<file path="config.mk">
export PLATFORM = ihp-sg13g2
export DESIGN_NAME = renkon_ctrl_pool_stride
export DESIGN_NICKNAME = d
export VERILOG_FILES = /design/src/rtl/renkon_ctrl_pool_stride.sv
export SDC_FILE = /design/constraint.sdc
export NUM_CORES = 1
export LEC_CHECK = 0
export BUFFER_PORTS_ARGS = -buffer_cell sg13g2_buf_1
export CORE_MARGIN = 18
export CORE_UTILIZATION = 35
export CTS_CLUSTER_SIZE = 6
export DETAILED_ROUTE_END_ITERATION = 6
export MAX_ROUTING_LAYER = Metal4
export PLACE_DENSITY = 0.48
export SYNTH_ARGS = -nofsm -noshare
export SYNTH_HDL_FRONTEND = slang
export SYNTH_SLANG_ARGS = --single-unit
</file>
<file path="constraint.sdc">
create_clock -name clk -period 6.9 [get_ports clk]
set_clock_uncertainty 0.2 [all_clocks]
set_input_delay 0.345 -clock clk [delete_from_list [all_inputs] [get_ports clk]]
set_output_delay 0.345 -clock clk [all_outputs]
set_load 0.02 [all_outputs]
</file>
<file path="src/rtl/renkon_ctrl_pool_stride.sv">
// renkon pooling controller: raster scan with configurable window/stride, hit marking,
// D_POOL-deep start/valid/stop alignment and sticky config error. Optional macro: RENKON_POOL_PAD_EN.
module renkon_ctrl_pool_stride #(
  parameter int LWIDTH   = 12,
  parameter int DWIDTH   = 6,
  parameter int D_POOL   = 7,
  parameter int MAX_POOL = 4
) (
  input  logic                  clk,
  input  logic                  rst,
  input  logic                  pool_en,
  input  logic                  in_start,
  input  logic                  in_valid,
  input  logic                  in_stop,
  input  logic [DWIDTH-1:0]     in_delay,
  input  logic [LWIDTH-1:0]     cfg_fea_size,
  input  logic [LWIDTH-1:0]     cfg_pool_size,
  input  logic [LWIDTH-1:0]     cfg_stride,
`ifdef RENKON_POOL_PAD_EN
  input  logic [LWIDTH-1:0]     cfg_pad,
`endif
  output logic                  out_start,
  output logic                  out_valid,
  output logic                  out_stop,
  output logic [DWIDTH-1:0]     out_delay,
  output logic                  pool_oe,
  output logic                  busy,
  output logic                  cfg_err,
  output logic [2*LWIDTH-1:0]   win_cnt
);

  localparam int DRW = $clog2(D_POOL + 1);

  typedef enum logic [1:0] {S_IDLE, S_ACTIVE, S_DRAIN} state_e;

  state_e              state_q;
  logic [LWIDTH-1:0]   fea_q, pool_q, stride_q, pad_q;
  logic [LWIDTH-1:0]   col_q, row_q, phx_q, phy_q;
  logic [LWIDTH-1:0]   col_d, row_d, phx_d, phy_d;
  logic [LWIDTH-1:0]   org, pad_in;
  logic [D_POOL-1:0]   vld_q, sta_q, stp_q;
  logic [DRW-1:0]      drn_q;
  logic                byp_sta_q, byp_vld_q, byp_stp_q;
  logic [2*LWIDTH-1:0] win_q;
  logic                err_q;
  logic                latch, acc, last, hit, err_in, col_wrap;

`ifdef RENKON_POOL_PAD_EN
  assign pad_in = cfg_pad;
`else
  assign pad_in = '0;
`endif

  assign latch = (state_q == S_IDLE) && in_start && pool_en;
  assign acc   = (state_q == S_ACTIVE) && in_valid;
  assign last  = acc && (col_q == fea_q - LWIDTH'(1)) && (row_q == fea_q - LWIDTH'(1));

  // Lattice origin: first column/row whose window is fully inside the padded map.
  assign org = pool_q - LWIDTH'(1) - pad_q;
  assign hit = acc && !err_q && (col_q >= org) && (phx_q == '0)
                              && (row_q >= org) && (phy_q == '0);

  assign err_in = (cfg_pool_size == '0) || (cfg_stride == '0)
               || (cfg_pool_size > cfg_fea_size)
               || (cfg_pool_size > LWIDTH'(MAX_POOL))
               || (pad_in >= cfg_pool_size);

  // Phase counters track the phase of the pixel at col_q/row_q; reset at the origin.
  always_comb begin
    col_wrap = (col_q == fea_q - LWIDTH'(1));
    col_d    = col_wrap ? '0 : col_q + LWIDTH'(1);
    row_d    = col_wrap ? row_q + LWIDTH'(1) : row_q;
    phx_d    = (col_d == org) ? '0 :
               (phx_q == stride_q - LWIDTH'(1)) ? '0 : phx_q + LWIDTH'(1);
    phy_d    = phy_q;
    if (col_wrap) begin
      phy_d = (row_d == org) ? '0 :
              (phy_q == stride_q - LWIDTH'(1)) ? '0 : phy_q + LWIDTH'(1);
    end
  end

  always_ff @(posedge clk) begin
    if (rst) begin
      state_q   <= S_IDLE;
      fea_q     <= '0;
      pool_q    <= '0;
      stride_q  <= '0;
      col_q     <= '0;
      row_q     <= '0;
      phx_q     <= '0;
      phy_q     <= '0;
      vld_q     <= '0;
      sta_q     <= '0;
      stp_q     <= '0;
      drn_q     <= '0;
      byp_sta_q <= 1'b0;
      byp_vld_q <= 1'b0;
      byp_stp_q <= 1'b0;
      win_q     <= '0;
      err_q     <= 1'b0;
    end else begin
      byp_sta_q <= in_start;
      byp_vld_q <= in_valid;
      byp_stp_q <= in_stop;
      vld_q     <= {vld_q[D_POOL-2:0], hit};
      sta_q     <= {sta_q[D_POOL-2:0], latch};
      stp_q     <= {stp_q[D_POOL-2:0], last};
      if (vld_q[0]) win_q <= win_q + (2*LWIDTH)'(1);
      case (state_q)
        S_IDLE: begin
          if (latch) begin
            fea_q    <= cfg_fea_size;
            pool_q   <= cfg_pool_size;
            stride_q <= cfg_stride;
            col_q    <= '0;
            row_q    <= '0;
            phx_q    <= '0;
            phy_q    <= '0;
            win_q    <= '0;
            err_q    <= err_in;
            state_q  <= S_ACTIVE;
          end
        end
        S_ACTIVE: begin
          if (acc) begin
            col_q <= col_d;
            row_q <= row_d;
            phx_q <= phx_d;
            phy_q <= phy_d;
          end
          if (last) begin
            drn_q   <= '0;
            state_q <= S_DRAIN;
          end
        end
        S_DRAIN: begin
          drn_q <= drn_q + DRW'(1);
          if (drn_q == DRW'(D_POOL - 1)) state_q <= S_IDLE;
        end
        default: state_q <= S_IDLE;
      endcase
    end
  end

`ifdef RENKON_POOL_PAD_EN
  always_ff @(posedge clk) begin
    if (rst)        pad_q <= '0;
    else if (latch) pad_q <= cfg_pad;
  end
`else
  assign pad_q = '0;
`endif

  assign out_start = pool_en ? sta_q[D_POOL-1] : byp_sta_q;
  assign out_valid = pool_en ? vld_q[D_POOL-1] : byp_vld_q;
  assign out_stop  = pool_en ? stp_q[D_POOL-1] : byp_stp_q;
  assign pool_oe   = pool_en & vld_q[D_POOL-2];
  assign out_delay = in_delay + (pool_en ? DWIDTH'(D_POOL) : DWIDTH'(1));
  assign busy      = (state_q != S_IDLE);
  assign cfg_err   = err_q;
  assign win_cnt   = win_q;

endmodule

</file>
==> flow_metrics.tcl, run 1 <==
set metrics [dict create \
    reg2reg_depth 11 \
    clk_pin_slew_ns 0.03 \
    min_period_ns 2.89 \
    clkLatencyLatePin_ns 0.37 \
    cts-htree-levels 5 \
    crit_family "simple AND/OR/NAND/NOR gates" \
    cts_buffer_depth 3 \
    arrival_ns 2.93 \
    gp_congestion 0.625 \
    cts_hold_buf 32 \
    drtIter0Drc 480 \
    multi_input_area_mm2 0.0100 \
    ys_ff_latch 138 \
    yosys.area_share.xor_xnor_pct 10.1 \
    row_count 60 \
    dr.pass1.iters 4 \
    fp.dieW_um 265 \
    holdWs_ns 0.0288 \
    wire_per_inst_um 26.2 \
    ys_types 39 \
    dp_hpwl_um 31300 \
    cp-startpoint "col_q[2]" \
    die_area_mm2 0.0702 \
    p_leak_uw 2.00 \
    setup_viol 0 \
    rrSetupSlack_ns 4.01 \
    worstHoldPathType "in2reg" \
    startpoint_type "flip-flop" \
    port_buffers 83 \
    run_status "complete, but fails checks" \
    crit_path_end_kind "flip-flop" \
    muxShareOfSynthArea_pct 2.67 \
    layout_setup_ws_ns 4.01 \
    critPathCapture "phx_q[11]" \
    via_per_inst 5.89 \
    fp.dieH_um 265 \
    worstPathRequired_ns 6.94 \
    dr_total_vias 9017 \
    fill_cells 3313 \
    final_cell_area_mm2 0.0212 \
    synth_simple_gate_area_share_pct 29.3 \
    pre_cts_ws_ns 4.02 \
    drtAntennaViolNets 0 \
    violations "fanout limit" \
    clock-sinks 138 \
    cp_slowest_cell "a221oi_1" \
    drt-total-wl_um 40100 \
    syn_area_per_cell_um2 14.4 \
    ys_seq_area_share_pct 36.9 \
    power_uw 2360 \
    final_common_cell "buf_1" \
    timing.final.crit_share_pct 41.9 \
    syn_inst 1275 \
    synth_comb_area_leader "simple AND/OR/NAND/NOR gates" \
    grt_pass1_wl_um 62100 \
    vdd_drop_max_uv 2170 \
    power.density_mw_per_mm2 111 \
    antenna_found_initial 0 \
    slew_viol_final 0 \
    worst_pin_slew_ns 0.517 \
    num_io_pins 84 \
    drive_above_1_share_pct 5.61 \
    maxCapViolations 0 \
    grt_max_degree 17 \
    start_util_pct 35.4 \
    cts_setup_buffers 0 \
    crit_fanout 8 \
    areaGrowthSynthToFinish_pct 15.9 \
    crit_cells 11 \
    synth-compound-area-share_pct 12.8 \
    critPathKind "reg2reg" \
    slew_headroom_pct 79.4 \
    taps 0 \
    reg2reg_to "phx_q[11]" \
    seq_area_mm2 0.00676 \
    grt_overflow_total 0 \
    cts_tree "built" \
    most-common-layout-cells "buf_1 (157), nand2_1 (138), dfrbpq_1 (138), tiehi (138), a21oi_1 (93)" \
    rsz0062_at_grt "false" \
    grt_usage_pct 10.5 \
    netlist_area_mm2 0.0183 \
    regToRegStartpoint "col_q[2]" \
    place_area_mm2 0.0192 \
    yosys_warnings 1 \
    cp_slowest_stage_delay_ns 0.36 \
    core_area_mm2 0.0518 \
    finalSetupTns_ns 0 \
    diodes 0 \
    ctsResizeCount 0 \
    drc 0 \
    critPathBufInv 2 \
    root_buffer "buf_8" \
    cts_made_buffers 49 \
    grt_pass1_vias 9177 \
    nNetsFinal 1572 \
    path_cells "buf_1 > nand3_1 > nor4_2 > and3_1 > mux2_1 > mux2_1 > a22oi_1 > or2_1 > a221oi_1 > buf_1 > a21oi_1" \
    hold_viol 0 \
    fanout_violations 1 \
    fmax_ghz 0.346 \
]
Yosys cell counts (all sizes together):
cell / number / share of area, %
a21o: 14 / 0.98
a21oi: 104 / 5.5
a221oi: 22 / 1.7
a22oi: 21 / 1.2
and2: 30 / 1.5
and3: 15 / 1.0
and4: 11 / 0.87
buf: 128 / 7.1
dfrbpq: 138 / 37
inv: 42 / 1.2
mux2: 27 / 2.7
nand2: 139 / 5.5
nand2b: 25 / 1.2
nand3: 43 / 2.1
nand3b: 15 / 1.0
nand4: 39 / 2.3
nor2: 103 / 4.3
nor2b: 68 / 3.4
nor3: 40 / 2.3
nor4: 21 / 1.4
o21ai: 67 / 3.3
or2: 14 / 0.69
or3: 11 / 0.76
or4: 10 / 0.79
tiehi: 1 / 0.040
xnor2: 75 / 5.9
xor2: 52 / 4.1
layer usage:
metal / global-route usage [%] / wire (um) / part of all wire, %
Metal2: 17.3 / 19600 / 49
Metal3: 13.1 / 19400 / 48
Metal5: - / 0 / 0
Metal4: 0.351 / 1170 / 2.9
worst min-delay path, stage by stage:
cell,delay (ns)
buf_1,0.09
nand2_1,0.05
a21oi_1,0.06
worst min path at each step:
stage	start	slack, ns	depth (start not counted)	end
2_1_floorplan	sta_q[0]	0.05	1	sta_q[1]
3_3_place_gp	stp_q[0]	0.05	1	stp_q[1]
3_5_place_dp	stp_q[0]	0.05	1	stp_q[1]
4_1_cts	cfg_fea_size[1]	0.005	3	fea_q[1]
5_1_grt	cfg_pool_size[3]	0.03	3	pool_q[3]
6_report	cfg_fea_size[1]	0.03	3	fea_q[1]
cells by family (layout without fill, tap and decap cells):
family / after synthesis / count (layout)
other cells: 1 / 138
simple gates: 584 / 584
mux: 27 / 27
xor+xnor: 127 / 127
flops: 138 / 138
compound gates: 228 / 228
buf+inv: 170 / 290
area by class of cell:
| type | instances | share of cell area [%] |
|---|---|---|
| Clock buffer | 49 | 7.08 |
| Clock inverter | 10 | 0.256 |
| Inverter | 42 | 1.08 |
| Multi-Input combinational cell | 966 | 47.2 |
| Sequential cell | 138 | 31.8 |
| Tie cell | 138 | 4.71 |
| Timing Repair Buffer | 189 | 7.82 |
flip-flops by register name (all words and copies together), names as in the netlist:
signal     flops
win_cnt       24
col_q         12
fea_q         12
phx_q         12
phy_q         12
pool_q        12
row_q         12
stride_q      12
sta_q          7
stp_q          7
vld_q          7
drn_q          3
state_q        2
byp_sta_q      1
byp_stp_q      1
byp_vld_q      1
cfg_err        1
where the power goes:
part	internal, uW	switching [uW]
combinational	96.0	143
clock	691	313
sequential	1100	12.1
total	1890	468
metrics by stage:
step	instances	util (%)
floorplan	1412	-
global placement	1441	37.0
detailed placement	1441	37.0
CTS	1532	41.0
global route	1532	41.0
finish	1532	41.0
(Power assumes the default switching activity.)
==> run 2, diff against run 1 <==
==> constraint.sdc (replaced) <==
create_clock -name clk -period 2.8 [get_ports clk]
set_clock_uncertainty 0.2 [all_clocks]
set_input_delay 0.14 -clock clk [delete_from_list [all_inputs] [get_ports clk]]
set_output_delay 0.14 -clock clk [all_outputs]
set_load 0.02 [all_outputs]
==> flow_metrics.tcl, run 2 (synthesized netlist as in run 1, its figures left out) <==
set metrics [dict create \
    holdWs_ns 0.0392 \
    cp_slowest_cell "nand4_1" \
    wl_metal2_um 20200 \
    port_buffers 83 \
    dr.pass1.iters 4 \
    drtIter0Drc 573 \
    min_to "stride_q[0]" \
    drt-total-wl_um 41100 \
    grt_overflow_total 0 \
    hold_viol 0 \
    finalSetupTns_ns 0 \
    critPathBufInv 3 \
    cts_buffer_depth 3 \
    regToRegStartpoint "fea_q[5]" \
    antenna_found_initial 0 \
    cp_slowest_stage_delay_ns 0.28 \
    drc 0 \
    reg2reg_to "phx_q[11]" \
    most-common-layout-cells "buf_1 (176), nand2_1 (138), dfrbpq_1 (138), tiehi (138), a21oi_1 (93)" \
    fill_cells 3327 \
    grt_pass1_wl_um 63900 \
    cts_tree "built" \
    via_per_inst 5.88 \
    num_io_pins 84 \
    slew_viol_final 0 \
    drive_above_1_share_pct 5.88 \
    clkLatencyLatePin_ns 0.38 \
    grt_max_degree 17 \
    crit_fanout 8 \
    fp.dieH_um 265 \
    wl_metal3_um 19700 \
    crit_family "simple AND/OR/NAND/NOR gates" \
    root_buffer "buf_8" \
    min_from "rst" \
    rrSetupSlack_ns 0.27 \
    dpl.cell_count 1465 \
    largest_reg_flops 24 \
    taps 0 \
    setup_viol 0 \
    power.density_mw_per_mm2 271 \
    slew_headroom_pct 82.6 \
    crit_path_end_kind "flip-flop" \
    gp_congestion 0.639 \
    row_count 60 \
    core_area_mm2 0.0518 \
    cts_made_buffers 49 \
    run_status "complete, but fails checks" \
    min_period_ns 2.53 \
    vdd_drop_max_uv 6370 \
    die_area_mm2 0.0702 \
    start_util_pct 35.4 \
    violations "fanout limit" \
    ctsResizeCount 0 \
    critPathKind "reg2reg" \
    fanout_violations 1 \
    wl_metal4_um 1260 \
    worst_pin_slew_ns 0.436 \
    arrival_ns 2.58 \
    fp.dieW_um 265 \
    path_cells "nor3_1 > nand4_1 > mux2_1 > and2_2 > nand4_1 > buf_1 > nor2_1 > nor3_1 > a221oi_1 > buf_1 > buf_2 > a21oi_1" \
    power_uw 5840 \
    maxCapViolations 0 \
    startpoint_type "flip-flop" \
    nNetsFinal 1604 \
    finalNonFillerCells 1564 \
    grt_usage_pct 10.8 \
    grt_pass1_vias 9414 \
    final_common_cell "buf_1" \
    reg2reg_depth 12 \
    cts-htree-levels 5 \
    dr_total_vias 9204 \
    wire_per_inst_um 26.3 \
    worstHoldPathType "in2reg" \
    rsz0062_at_grt "false" \
    timing.final.crit_share_pct 90.3 \
    hold_depth 3 \
    clock-sinks 138 \
    areaGrowthSynthToFinish_pct 17.6 \
    worstPathRequired_ns 2.85 \
    clk_pin_slew_ns 0.03 \
    fmax_ghz 0.395 \
    dp_hpwl_um 32000 \
    drtAntennaViolNets 0 \
    p_leak_uw 1.97 \
    diodes 0 \
]
run 2: cell types whose count changed in the layout (fill, tap and decap cells not counted):
cell,change
buf_2,+5
dlygate4sd3_1,+7
buf_1,+19
buf_8,+1
run 2: cell type report:
type                    count  area, um2  area share, %
clock buffers              49       1500           6.97
clock inverters            10       54.4          0.252
inverters                  42        229           1.06
multi-input cells         966      10000           46.5
flip-flops and latches    138       6760           31.3
tie cells                 138       1000           4.64
repair buffers            221       1980           9.19
run 2: repair_timing:
action                     CTS  global route
setup endpoints to repair    0             8
setup buffers                0             1
hold buffers                39             0
hold endpoints to repair    40             0
run 2: through the flow:
step | utilization, % | area, um2 | setup slack (ns)
global placement | 37.4 | 19400 | 0.223
CTS | 41.6 | 21600 | 0.182
floorplan | - | 19300 | 0.520
global route | 41.6 | 21600 | 0.0207
finish | 41.6 | 21600 | 0.271
detailed placement | 37.4 | 19400 | 0.180
run 2: per-layer routing:
metal,share of wire [%],track usage [%]
Metal2,49,18.1
Metal3,48,13.4
Metal4,3.1,0.277
Metal5,0,-
run 2: worst max-delay path by stage:
| stage | to | cells past startpoint | start |
|---|---|---|---|
| finish | phx_q[11] | 12 | fea_q[5] |
| global route | phx_q[11] | 12 | fea_q[5] |
| detailed placement | phx_q[11] | 12 | fea_q[5] |
| floorplan | win_cnt[23] | 13 | win_cnt[1] |
| global placement | phx_q[11] | 12 | fea_q[2] |
| CTS | phx_q[11] | 12 | fea_q[5] |
run 2: worst register-to-register path: stages, from the launching register on:
cell      delay, ns
dfrbpq_1       0.22
nor3_1         0.22
nand4_1        0.28
mux2_1         0.20
and2_2         0.12
nand4_1        0.16
buf_1          0.20
nor2_1         0.09
nor3_1         0.06
a221oi_1       0.21
buf_1          0.19
buf_2          0.19
a21oi_1        0.08
run 2: where the power goes:
group	switching, uW	internal (uW)
Sequential	28.4	2710
Clock	786	1700
Combinational	359	249
==> run 3, diff against run 2 <==
--- a/config.mk
+++ b/config.mk
@@ -5,13 +5,14 @@
 export SDC_FILE = /design/constraint.sdc
 export NUM_CORES = 1
 export LEC_CHECK = 0
+export ABC_AREA = 1
 export BUFFER_PORTS_ARGS = -buffer_cell sg13g2_buf_1
 export CORE_MARGIN = 18
 export CORE_UTILIZATION = 35
 export CTS_CLUSTER_SIZE = 6
 export DETAILED_ROUTE_END_ITERATION = 6
 export MAX_ROUTING_LAYER = Metal4
-export PLACE_DENSITY = 0.48
+export PLACE_DENSITY = 0.49
 export SYNTH_ARGS = -nofsm -noshare
 export SYNTH_HDL_FRONTEND = slang
 export SYNTH_SLANG_ARGS = --single-unit
==> flow_metrics.tcl, run 3 <==
set metrics [dict create \
    most-common-layout-cells "buf_1 (239), nand2_1 (180), inv_1 (153)" \
    power_uw 5770 \
    p_comb_share_pct 10.4 \
    worstHoldPathType "in2reg" \
    critPathKind "reg2reg" \
    crit_fanout 4 \
    netlist_area_mm2 0.0152 \
    worstPathRequired_ns 2.85 \
    seq_area_mm2 0.00676 \
    grt_usage_pct 10.2 \
    wire_per_inst_um 20.6 \
    synth_ff_type "dfrbpq_1" \
    yosys-top-cells-area "dfrbpq_1 (44%), nand2_1 (9.4%), xnor2_1 (8.0%)" \
    run_status "complete, but fails checks" \
    layout_setup_ws_ns -0.118 \
    seq_power_share_pct 47.3 \
    fmax_ghz 0.343 \
    hold_depth 5 \
    power.density_mw_per_mm2 288 \
    dr_total_vias 7814 \
    violations "fanout limit, setup timing" \
    nNetsFinal 1595 \
    p_leak_uw 1.48 \
    arrival_ns 2.97 \
    timing.final.crit_share_pct 104 \
    via_per_inst 5.03 \
    cp_slowest_cell "dfrbpq_1" \
    muxShareOfSynthArea_pct 0.358 \
    drtIter0Drc 289 \
    yosys_warnings 1 \
    maxCapViolations 0 \
    startpoint_type "flip-flop" \
    cts_tree "built" \
    cts_buffer_depth 3 \
    drive_above_1_share_pct 7.40 \
    post-synth-top-count-cell "nand2_1" \
    fanout_violations 1 \
    die_area_mm2 0.0597 \
    root_buffer "buf_8" \
    finalSetupTns_ns -1.64 \
    finalNonFillerCells 1555 \
    slew_headroom_pct 86.1 \
    synth_comb_area_leader "simple AND/OR/NAND/NOR gates" \
    port_buffers 83 \
    num_io_pins 84 \
    cts-htree-levels 5 \
    p_int_uw 4670 \
    gp_congestion 0.696 \
    synth_simple_gate_area_share_pct 30.1 \
    yosysTopAreaCell "dfrbpq_1" \
    grt_pass1_vias 8378 \
    pre_cts_ws_ns -0.0816 \
    dr.pass1.iters 4 \
    clk_pin_slew_ns 0.03 \
    grt_max_degree 17 \
    grt_pass1_wl_um 51600 \
    synth-compound-area-share_pct 8.12 \
    ys_types 29 \
    start_util_pct 35.8 \
    cp_slowest_stage_delay_ns 0.18 \
    final_common_cell "buf_1" \
    ys_seq_area_share_pct 44.5 \
    largest_reg_flops 24 \
    grt_overflow_total 0 \
    taps 0 \
    fp.dieW_um 244 \
    core_area_mm2 0.0424 \
    switching_power_uw 1100 \
    crit_path_end_kind "flip-flop" \
    clockPowerShare_pct 42.2 \
    setup_viol 24 \
    fill_cells 2642 \
    dp_hpwl_um 25500 \
    hold_viol 0 \
    synth_common_cells "nand2_1 (196), inv_1 (147), dfrbpq_1 (138), nor2_1 (130), xnor2_1 (84)" \
    cts_made_buffers 49 \
    drtAntennaViolNets 0 \
    reg2reg_depth 27 \
    dpl.cell_count 1437 \
    vdd_drop_max_uv 9520 \
    drc 0 \
    areaGrowthSynthToFinish_pct 31.8 \
    multi_input_area_mm2 0.00735 \
    switching_share_pct 19.1 \
    yosys.area_share.xor_xnor_pct 9.17 \
    antenna_found_initial 0 \
    yosysTopAreaCellShare_pct 44.5 \
    min_period_ns 2.92 \
    diodes 0 \
    drt-total-wl_um 32000 \
    syn_inst 1114 \
    clkLatencyLatePin_ns 0.38 \
    slew_viol_final 0 \
    worst_pin_slew_ns 0.349 \
    rsz0062_at_grt "true" \
    fp.dieH_um 244 \
    syn_area_per_cell_um2 13.6 \
    ys_ff_latch 138 \
    cp_common_cell "nand2_2" \
    row_count 54 \
    clock-sinks 138 \
]
run 3: per-layer routing:
| layer | share of wire [%] | global-route usage (%) | vias to the layer above | wire, um |
|---|---|---|---|---|
| Metal2 | 50 | 16.3 | 3356 | 15900 |
| Metal3 | 49 | 13.4 | 47 | 15800 |
| Metal4 | 0.91 | 0 | 0 | 292 |
| Metal5 | 0 | - | - | 0 |
| Metal1 | - | - | 4411 | - |
run 3: cell type report:
| type | count | area share, % |
|---|---|---|
| inverter | 148 | 4.06 |
| clock buffer | 49 | 7.50 |
| sequential | 138 | 33.7 |
| tie | 138 | 5.00 |
| clock inverter | 10 | 0.272 |
| multi-input combinational | 781 | 36.7 |
| timing repair buffer | 291 | 12.7 |
run 3: cell families after synthesis:
family,after synthesis
muxes,3
AOI/OAI and AO/OA,129
xor gates and xnor gates,96
buffers and inverters,194
DFF,138
and+or+nand+nor,553
other,1
run 3: power by group through the flow:
stage          sequential (uW)  clock, uW  combinational (uW)
4_1_cts                   2730       2480                 604
5_1_grt                   2740       2590                 685
3_5_place_dp              2760          0                 548
2_1_floorplan             2750          0                 377
3_3_place_gp              2760          0                 547
6_report                  2730       2440                 603
run 3: final timing paths:
path | startpoint | to | slack [ns]
max | fea_q[0] | phy_q[11] | -0.12
min | pool_en | sta_q[0] | 0.02
max reg2reg | fea_q[0] | phy_q[11] | -0.12
min reg2reg | stp_q[5] | stp_q[6] | 0.05
run 3: metrics by stage:
| stage | utilization, % | hold slack, ns | instance area [um2] |
|---|---|---|---|
| 6_report | 47.2 | 0.0194 | 20000 |
| 5_1_grt | 47.2 | 0.0635 | 20000 |
| 4_1_cts | 47.0 | 0.0440 | 19900 |
| 3_5_place_dp | 41.4 | 0.0489 | 17600 |
| 3_3_place_gp | 41.4 | 0.0479 | 17600 |
| 2_1_floorplan | - | 0.0301 | 16200 |
run 3: repair_timing:
action / 4_1_cts / 5_1_grt
resized for setup: 7 / 25
endpoints found under the hold margin: 44 / 0
setup buffers: 17 / 9
pin swaps: 1 / 9
setup endpoints to repair: 23 / 38
hold buffers: 40 / 0
run 3: critical path, delay by kind of cell (launching register included):
kind            cells  cell delay, ns
compound gates      1            0.08
xor+xnor            1            0.08
buf+inv             4            0.45
flops               1            0.18
simple gates       21            1.83
